--- config.mk ---
export PLATFORM = asap7
export DESIGN_NAME = cache_fill_fsm
export DESIGN_NICKNAME = d
export VERILOG_FILES = /design/src/rtl/cache_fill_fsm.sv
export SDC_FILE = /design/constraint.sdc
export NUM_CORES = 1
export LEC_CHECK = 0
export ABC_CLOCK_PERIOD_IN_PS = 158
export BUFFER_PORTS_ARGS = -buffer_cell BUFx2_ASAP7_75t_R
export CORE_MARGIN = 1.5
export CORE_UTILIZATION = 45
export CORNER = BC
export CTS_CLUSTER_DIAMETER = 10
export DETAILED_ROUTE_END_ITERATION = 10
export GPL_TIMING_DRIVEN = 0
export PLACE_DENSITY = 0.77
export SYNTH_ARGS = -nofsm -noshare
export SYNTH_HDL_FRONTEND = slang
export SYNTH_SLANG_ARGS = --single-unit
--- constraint.sdc ---
# times in ps, capacitances in fF
create_clock -name clk -period 158 [get_ports clk]
set_input_delay 15.8 -clock clk [delete_from_list [all_inputs] [get_ports clk]]
set_output_delay 15.8 -clock clk [all_outputs]
set_load 2 [all_outputs]
--- src/rtl/cache_fill_fsm.sv ---
// rtl/cache_fill_fsm.sv - miss handler that fills one cache block from pipelined memory
//
// Purpose:
//   On a cache miss, fetches every word of the missing block from main memory.
//   Each returned word is written into the cache data array as it arrives.
//   The tag is written in one final cycle, and the block then becomes valid.
//
// Ports:
//   clk, rst_n          clock (rising edge), asynchronous active-low reset
//   miss_detected       cache miss indication, sampled only while idle
//   miss_address        byte address that missed; low block-offset bits ignored
//   fsm_busy            fill in progress (pipeline stall)
//   memory_read         one-cycle read request to main memory
//   memory_address      request address, 0 when memory_read is low
//   memory_data_valid   one returned word this cycle (in request order)
//   memory_data         returned word
//   write_data_array    data_write strobe to the cache
//   write_tag_array     tag_write strobe to the cache
//   cache_address       address decoded by the cache during a fill
//   fill_data           data_in to the cache, straight from memory_data

module cache_fill_fsm #(
  parameter int ADDR_WIDTH  = 16,
  parameter int BLOCK_WORDS = 8    // power of two, at least 2
) (
  input  logic                  clk,
  input  logic                  rst_n,
  input  logic                  miss_detected,
  input  logic [ADDR_WIDTH-1:0] miss_address,
  output logic                  fsm_busy,
  output logic                  memory_read,
  output logic [ADDR_WIDTH-1:0] memory_address,
  input  logic                  memory_data_valid,
  input  logic [15:0]           memory_data,
  output logic                  write_data_array,
  output logic                  write_tag_array,
  output logic [ADDR_WIDTH-1:0] cache_address,
  output logic [15:0]           fill_data
);

  localparam int CNT_W = $clog2(BLOCK_WORDS);
  localparam int OFF_W = CNT_W + 1;  // byte offset within a block
  localparam logic [CNT_W-1:0]      LAST_WORD  = CNT_W'(BLOCK_WORDS - 1);
  localparam logic [ADDR_WIDTH-1:0] BLOCK_MASK = ~ADDR_WIDTH'((1 << OFF_W) - 1);

  typedef enum logic [1:0] {
    IDLE = 2'd0,
    FILL = 2'd1,
    TAG  = 2'd2
  } state_t;

  state_t                  state_q, state_d;
  logic [ADDR_WIDTH-1:0]   base_q, base_d;
  logic [CNT_W-1:0]        req_cnt_q, req_cnt_d;
  logic [CNT_W-1:0]        rcv_cnt_q, rcv_cnt_d;
  logic                    busy_q, busy_d;
  logic                    read_q, read_d;
  logic [ADDR_WIDTH-1:0]   mem_addr_q, mem_addr_d;
  logic                    tag_q, tag_d;

  logic                    rsp_write;
  logic [CNT_W-1:0]        req_next;

  // base has its offset bits cleared, so OR-ing the word offset in never
  // carries into the index or tag.
  function automatic logic [ADDR_WIDTH-1:0] word_addr(input logic [ADDR_WIDTH-1:0] b,
                                                      input logic [CNT_W-1:0]      w);
    return b | ADDR_WIDTH'({w, 1'b0});
  endfunction

  always_comb begin
    rsp_write  = (state_q == FILL) && memory_data_valid;
    req_next   = req_cnt_q + CNT_W'(1);

    state_d    = state_q;
    base_d     = base_q;
    req_cnt_d  = req_cnt_q;
    rcv_cnt_d  = rcv_cnt_q;
    busy_d     = busy_q;
    read_d     = 1'b0;
    mem_addr_d = '0;
    tag_d      = 1'b0;

    case (state_q)
      IDLE: begin
        busy_d = 1'b0;
        if (miss_detected) begin
          state_d    = FILL;
          base_d     = miss_address & BLOCK_MASK;
          req_cnt_d  = '0;
          rcv_cnt_d  = '0;
          busy_d     = 1'b1;
          read_d     = 1'b1;
          mem_addr_d = miss_address & BLOCK_MASK;
        end
      end

      FILL: begin
        // read_q marks a request going out this cycle; the next one is
        // prepared unless this was the last word of the block.
        if (read_q) begin
          req_cnt_d = req_next;
          if (req_cnt_q != LAST_WORD) begin
            read_d     = 1'b1;
            mem_addr_d = word_addr(base_q, req_next);
          end
        end
        if (rsp_write) begin
          rcv_cnt_d = rcv_cnt_q + CNT_W'(1);
          if (rcv_cnt_q == LAST_WORD) begin
            state_d    = TAG;
            tag_d      = 1'b1;
            read_d     = 1'b0;
            mem_addr_d = '0;
          end
        end
      end

      TAG: begin
        state_d = IDLE;
        busy_d  = 1'b0;
      end

      default: begin
        state_d = IDLE;
        busy_d  = 1'b0;
      end
    endcase
  end

  always_ff @(posedge clk or negedge rst_n) begin
    if (!rst_n) begin
      state_q    <= IDLE;
      base_q     <= '0;
      req_cnt_q  <= '0;
      rcv_cnt_q  <= '0;
      busy_q     <= 1'b0;
      read_q     <= 1'b0;
      mem_addr_q <= '0;
      tag_q      <= 1'b0;
    end else begin
      state_q    <= state_d;
      base_q     <= base_d;
      req_cnt_q  <= req_cnt_d;
      rcv_cnt_q  <= rcv_cnt_d;
      busy_q     <= busy_d;
      read_q     <= read_d;
      mem_addr_q <= mem_addr_d;
      tag_q      <= tag_d;
    end
  end

  assign fsm_busy         = busy_q;
  assign memory_read      = read_q;
  assign memory_address   = mem_addr_q;
  assign write_tag_array  = tag_q;
  // The data strobe must land in the same cycle as the returned word, so it
  // is decoded from the registered state and the live valid.
  assign write_data_array = rsp_write;
  assign fill_data        = memory_data;

  always_comb begin
    cache_address = '0;
    if (rsp_write) begin
      cache_address = word_addr(base_q, rcv_cnt_q);
    end else if (state_q != IDLE) begin
      cache_address = base_q;
    end
  end

endmodule

==> impl_metrics.toml, run 1 <==
[status]
status = "finished with violations"
violations = "negative setup slack"

[setup_path]
worst_ep_arrival_time_ps = 159
r2r-end = "memory_read$_DFF_PN0_"
cp_max_fo = 5
required_ps = 142
r2r-start = "state_q[1]$_DFFE_PN0P_"
start_kind = "register"
reg2reg_slack_ps = -9
reg2regPathDepth = 6
end_kind = "primary output"
crit_type = "register to primary output"

[floorplan]
io_pins = 88
die_area_sq_um = 124.2
initial_core_util = 0.4708
core_area_sq_um = 63.42
rows = 29
die_h_um = 11.15
fp.dieW_um = 11.15

[timing]
hold_violations = 0
report.final.slew_viol_count = 0
skew_ps = 3.943
final.setup.tns_ps = -347.9
final.min_clock_period_ps = 175.3
tightest_slew_ps = 129.6
fmax_mhz = 5705
whs_ps = 1.441
slew_headroom = 0.5951
timing.final.crit_share = 1.109
layout_setup_ws_ps = -17.29
rsz0062_at_grt = "true"
setup_violations = 39

[placement]
dp_hpwl_um = 495.5
gp_congestion = 0.5341
io_buffers = 65
placed_cell_area_sq_um = 37.95
place_ws_ps = -14.17

[routing]
dr_wl_m4_um = 67
routed_wl_um = 720
wire_per_inst_um = 1.752
route.vias.total = 2424
drcViolationCount = 0
drt-m2-wl_um = 234
wl_m3_um = 364
vias_per_cell = 5.898
drt_pre_antenna_iters = 3
drtIter0Drc = 41
antenna_left = 0

[global_route]
grt_pass1_wl_mm = 1.117
gr-total-overflow = 0
grt_max_degree = 39
grt_use_total = 0.07031
grt_pass1_vias = 2320

[power_and_ir_drop]
vdd_ir_drop_max_v = 0.009435
pwr_density_cell_nw_per_um2 = 45670
leakagePower_uw = 0.02520

[worst_hold_path]
hold_class = "input port to register"
min_to = "base_q[8]$_DFFE_PN0P_"
worstHoldStart = "miss_address[8]"
min_path_cells = 3

[logic_synthesis]
yosysTopAreaCellShare = 0.4824
synth_ff_type = "DFFASRHQNx1"
syn_avg_cell_area_sq_um = 0.1457
synth-seq-area-share = 0.4824
ys_types = 31
ys_ff_latch = 38
synth.cell_area_sq_um = 29.86
yosysWarnings = 1
synthTopCellsByArea = "DFFASRHQNx1 48%, OAI21x1 7.8%, BUFx2 6.3%, OR5x1 4.7%, NOR2x1 4.4%"
synth_top_area_cell = "DFFASRHQNx1"
yosys-top-cells-count = "38 x DFFASRHQNx1, 28 x INVx1, 26 x BUFx2"
synth_cells = 205
yosys.cell_count.top_type = "DFFASRHQNx1"
async_flop_share = 1.000

[cells_and_area]
drive_above_1_share = 0.5071
multiInputGateArea_sq_um = 13.03
n_antenna_cell = 0
fillCellCount = 316
finalInstanceArea_sq_um = 45.23
final_nets = 389
area_growth_pct = 51.46
ff_latch_area_sq_um = 14.41

[clock_network]
clk_path_buf_depth = 2
htree_levels = 2
cts.sinks = 38
clock_latency_ps = 39
cts_made_buffers = 5
cts_tree = "built"
cts_root_buffer = "BUFx2"
cts.clk_slew.worst_paths_ps = 27

[flow_run]
cap_violations = 0
worst max path at each step:
stage                           startpoint                        end  slack, ps  cells after the start
floorplan           state_q[1]$_DFFE_PN0P_  write_tag_array$_DFF_PN0_         -4                      4
global placement    state_q[1]$_DFFE_PN0P_  write_tag_array$_DFF_PN0_        -14                      4
detailed placement  state_q[1]$_DFFE_PN0P_  write_tag_array$_DFF_PN0_        -14                      4
CTS                 state_q[0]$_DFFE_PN0P_          cache_address[12]        -15                      5
global route        state_q[1]$_DFFE_PN0P_          cache_address[13]        -22                      5
finish              state_q[1]$_DFFE_PN0P_          cache_address[10]        -17                      5
power by group:
group	total [uW]	switching, uW	internal, uW
Clock	244	116	128
Combinational	1140	540	602
Sequential	680	130	550
registers in the layout (all words and copies together), names as in the netlist:
register / count
base_q: 12
write_tag_array: 1
fsm_busy: 1
memory_read: 1
rcv_cnt_q: 3
req_cnt_q: 3
memory_address: 15
state_q: 2
cell type report:
cell class / instances / share of cell area
plain buffers: 31 / 0.06673
clock buffers: 7 / 0.01838
inverters: 31 / 0.03417
multi-input cells: 102 / 0.2882
flip-flops and latches: 38 / 0.3185
well taps: 58 / 0.03740
tie cells: 40 / 0.03868
repair buffers: 104 / 0.1979
timing repair:
action                                  CTS  global route
endpoints found under the setup margin   43            52
setup buffers                            15             1
pin swaps                                16             8
hold buffers                             16             2
hold endpoints to repair                 45             3
resized for setup                        67            23
cloned                                    5             0
logic make-up (layout without fill, tap and decap cells):
| group | count (synthesis) | in the layout | synth area share |
|---|---|---|---|
| simple gates | 66 | 66 | 0.2236 |
| compound gates | 35 | 35 | 0.1504 |
| flops | 38 | 38 | 0.4824 |
| xor+xnor | 1 | 1 | 0.005371 |
| buf+inv | 63 | 173 | 0.1353 |
| other cells | 2 | 40 | 0.002930 |
stage by stage:
stage | utilization | instances | power (uW)
2_1_floorplan | - | 243 | 1335
3_3_place_gp | 0.5984 | 366 | 1580
3_5_place_dp | 0.5984 | 366 | 1590
4_1_cts | 0.6936 | 408 | 2006
5_1_grt | 0.7131 | 411 | 2132
6_report | 0.7131 | 411 | 2066
routing by layer:
layer	up-vias	part of all wire	track usage
M1	920	-	-
M2	1276	0.33	0.1395
M4	57	0.093	0.02175
M5	0	0.075	0.03689
M6	0	0	0
M7	-	0	0
M3	171	0.51	0.1446
worst max-delay path, cell delays in order (launching register included):
cell         delay (ps)
DFFASRHQNx1          47
BUFx3                17
AND2x4               16
BUFx6f               16
NOR2x1                8
BUFx3                14
cell usage in the layout, fill, tap and decap left out, drive strengths merged:
master	count
NAND3	1
BUF	142
AND4	6
OR5	12
DFFASRHQN	38
XOR2	1
AO32	1
AO21	4
OR3	2
INV	31
OA21	2
NAND2	13
AND5	4
AND2	6
OAI22	2
TIELO	2
NOR3	1
OR2	1
OAI21	20
AO221	2
AO211	2
TIEHI	38
OR4	1
AND3	4
OA31	2
NOR2	15
(Power assumes the default switching activity.)
==> run 2, diff against run 1 <==
--- a/config.mk
+++ b/config.mk
@@ -5,12 +5,11 @@
 export SDC_FILE = /design/constraint.sdc
 export NUM_CORES = 1
 export LEC_CHECK = 0
-export ABC_CLOCK_PERIOD_IN_PS = 158
+export ABC_CLOCK_PERIOD_IN_PS = 150
 export BUFFER_PORTS_ARGS = -buffer_cell BUFx2_ASAP7_75t_R
 export CORE_MARGIN = 1.5
 export CORE_UTILIZATION = 45
 export CORNER = BC
-export CTS_CLUSTER_DIAMETER = 10
 export DETAILED_ROUTE_END_ITERATION = 10
 export GPL_TIMING_DRIVEN = 0
 export PLACE_DENSITY = 0.77
==> constraint.sdc (replaced) <==
# times in ps, capacitances in fF
create_clock -name clk -period 150 [get_ports clk]
set_input_delay 15 -clock clk [delete_from_list [all_inputs] [get_ports clk]]
set_output_delay 15 -clock clk [all_outputs]
set_load 2 [all_outputs]
==> run 2 against run 1 <==
Net effect: the run still ends with negative setup slack unresolved; hold slack improved by 1.2 ps; sequential share of layout area barely moved; die area is the same; power rose by 6.1%; critical path depth stayed put; via count rose by 2.4%; critical endpoint is now cache_address[5]; largest power group unchanged; highest routed layer unchanged.
==> impl_metrics.toml, run 2 (synthesized netlist as in run 1, its figures left out) <==
[global_route]
grt_pass1_vias = 2330
grt_use_total = 0.07006
grt_pass1_wl_mm = 1.124
grt_max_degree = 39
gr-total-overflow = 0

[routing]
routed_wl_um = 720
route.vias.total = 2483
wire_per_inst_um = 1.710
drt-m2-wl_um = 240
dr_wl_m4_um = 82
wl_m3_um = 351
vias_per_cell = 5.898
antenna_left = 0
drcViolationCount = 0
drt_pre_antenna_iters = 3
drtIter0Drc = 37

[cells_and_area]
area_growth_pct = 51.66
layout_commonest_cell = "BUFx2"
layout_common_cells = "100 x BUFx2, 38 x DFFASRHQNx1, 38 x TIEHIx1, 31 x BUFx3, 27 x INVx1"
utilization = 0.7140
stdcell_count = 421
n_antenna_cell = 0
drive_above_1_share = 0.5344
final_nets = 398
largest_register_ff_count = 15

[status]
violations = "negative setup slack"
status = "finished with violations"

[setup_path]
worst-path-buf-inv = 3
path_delay_family = "buffers and inverters"
slowest_stage = "DFFASRHQNx1"
worst_ep_arrival_time_ps = 161
cp_max_fo = 5
required_ps = 135
start_kind = "register"
end_kind = "primary output"
startpoint = "state_q[0]$_DFFE_PN0P_"
reg2reg_slack_ps = -15
crit_type = "register to primary output"
r2r-end = "write_tag_array$_DFF_PN0_"
r2r-start = "state_q[1]$_DFFE_PN0P_"
cp_cell_sequence = "BUFx6f, AND2x4, BUFx6f, NOR2x1, BUFx3"
reg2regPathDepth = 5
crit_top_cell = "BUFx6f"
slowest_delay_ps = 46

[timing]
final.setup.tns_ps = -689.1
rsz0062_at_grt = "true"
timing.final.crit_share = 1.173
tightest_slew_ps = 121.0
setup_violations = 50
report.final.slew_viol_count = 0
layout_setup_ws_ps = -25.97
final.min_clock_period_ps = 176.0
skew_ps = 5.028
slew_headroom = 0.6218
fmax_mhz = 5683
hold_violations = 0

[power_and_ir_drop]
pwr_density_cell_nw_per_um2 = 48410
vdd_ir_drop_max_v = 0.01081
leakagePower_uw = 0.02430

[placement]
dp_cells = 366
gp_congestion = 0.5227
dp_hpwl_um = 490
io_buffers = 65

[floorplan]
core_area_sq_um = 63.42
die_area_sq_um = 124.2
fp.dieW_um = 11.15
io_pins = 88
rows = 29
initial_core_util = 0.4708
die_h_um = 11.15

[clock_network]
cts_tree = "built"
cts_root_buffer = "BUFx2"
htree_levels = 2
clock_latency_ps = 40
cts.sinks = 38
cts.clk_slew.worst_paths_ps = 28
clk_path_buf_depth = 2
cts_made_buffers = 5

[flow_run]
cap_violations = 0

[worst_hold_path]
hold_class = "input port to async pin"
==> run 2: changes by cell type in the layout (fill, tap and decap cells not counted), moves of 2 or more <==
cell	before	now
BUFx6f	21	14
BUFx12f	1	3
AND2x4	6	1
AND5x1	1	4
BUFx2	94	100
NAND2x2	2	9
INVx3	1	4
BUFx3	22	31
NOR2x1	11	8
AND5x2	3	0
NAND2x1	11	4
AND2x2	0	5
NOR2x2	4	7
BUFx12	2	0
==> run 2: power breakdown <==
part / total (uW) / internal, uW / switching (uW)
Sequential: 720 / 579 / 141
Combinational: 1260 / 677 / 580
Clock: 215 / 82.6 / 133
Total: 2190 / 1340 / 854
==> run 2: through the flow <==
stage	power (uW)	hold slack, ps	area [sq um]	setup slack, ps
6_report	2192	2.649	45.29	-25.97
5_1_grt	2267	1.360	45.29	-31.31
4_1_cts	2129	0.02331	43.68	-24.03
3_5_place_dp	1680	29.45	38.01	-22.32
3_3_place_gp	1669	29.33	38.01	-21.75
2_1_floorplan	1412	-1.904	31.58	-11.80
==> run 2: worst max-delay path by stage <==
stage / to / slack, ps / cells after the start
after floorplan: write_tag_array$_DFF_PN0_ / -12 / 4
after global placement: write_tag_array$_DFF_PN0_ / -22 / 4
after detailed placement: write_tag_array$_DFF_PN0_ / -22 / 4
after CTS: cache_address[9] / -24 / 5
after global routing: cache_address[5] / -31 / 5
final: cache_address[5] / -26 / 5
==> run 2: repair_timing <==
action	4_1_cts	5_1_grt
pin swaps	4	7
gates cloned	3	0
resized for setup	57	18
hold endpoints to repair	63	11
setup buffers	15	4
hold buffers	21	6
setup endpoints to repair	53	52
==> run 2: routing by layer <==
metal	part of all wire	GRT usage
M7	0	0
M6	0	0
M5	0.063	0.03454
M4	0.11	0.02597
M3	0.49	0.1388
M2	0.33	0.1434
==> run 2: cell type report <==
type                            count  area (sq um)
Timing Repair Buffer              113         9.331
Tap cell                           58         1.691
Tie cell                           40         1.750
Inverter                           31         1.487
Sequential cell                    38         14.41
Buffer                             31         3.251
Clock buffer                        6        0.5395
Fill cell                         319         18.14
Multi-Input combinational cell    102         12.68
Clock inverter                      2        0.1458
==> run 2: worst register-to-register path, delay by kind of cell (launching register included) <==
family / cells / stage delay [ps]
simple gates: 1 / 41
buf+inv: 4 / 64
flops: 1 / 47
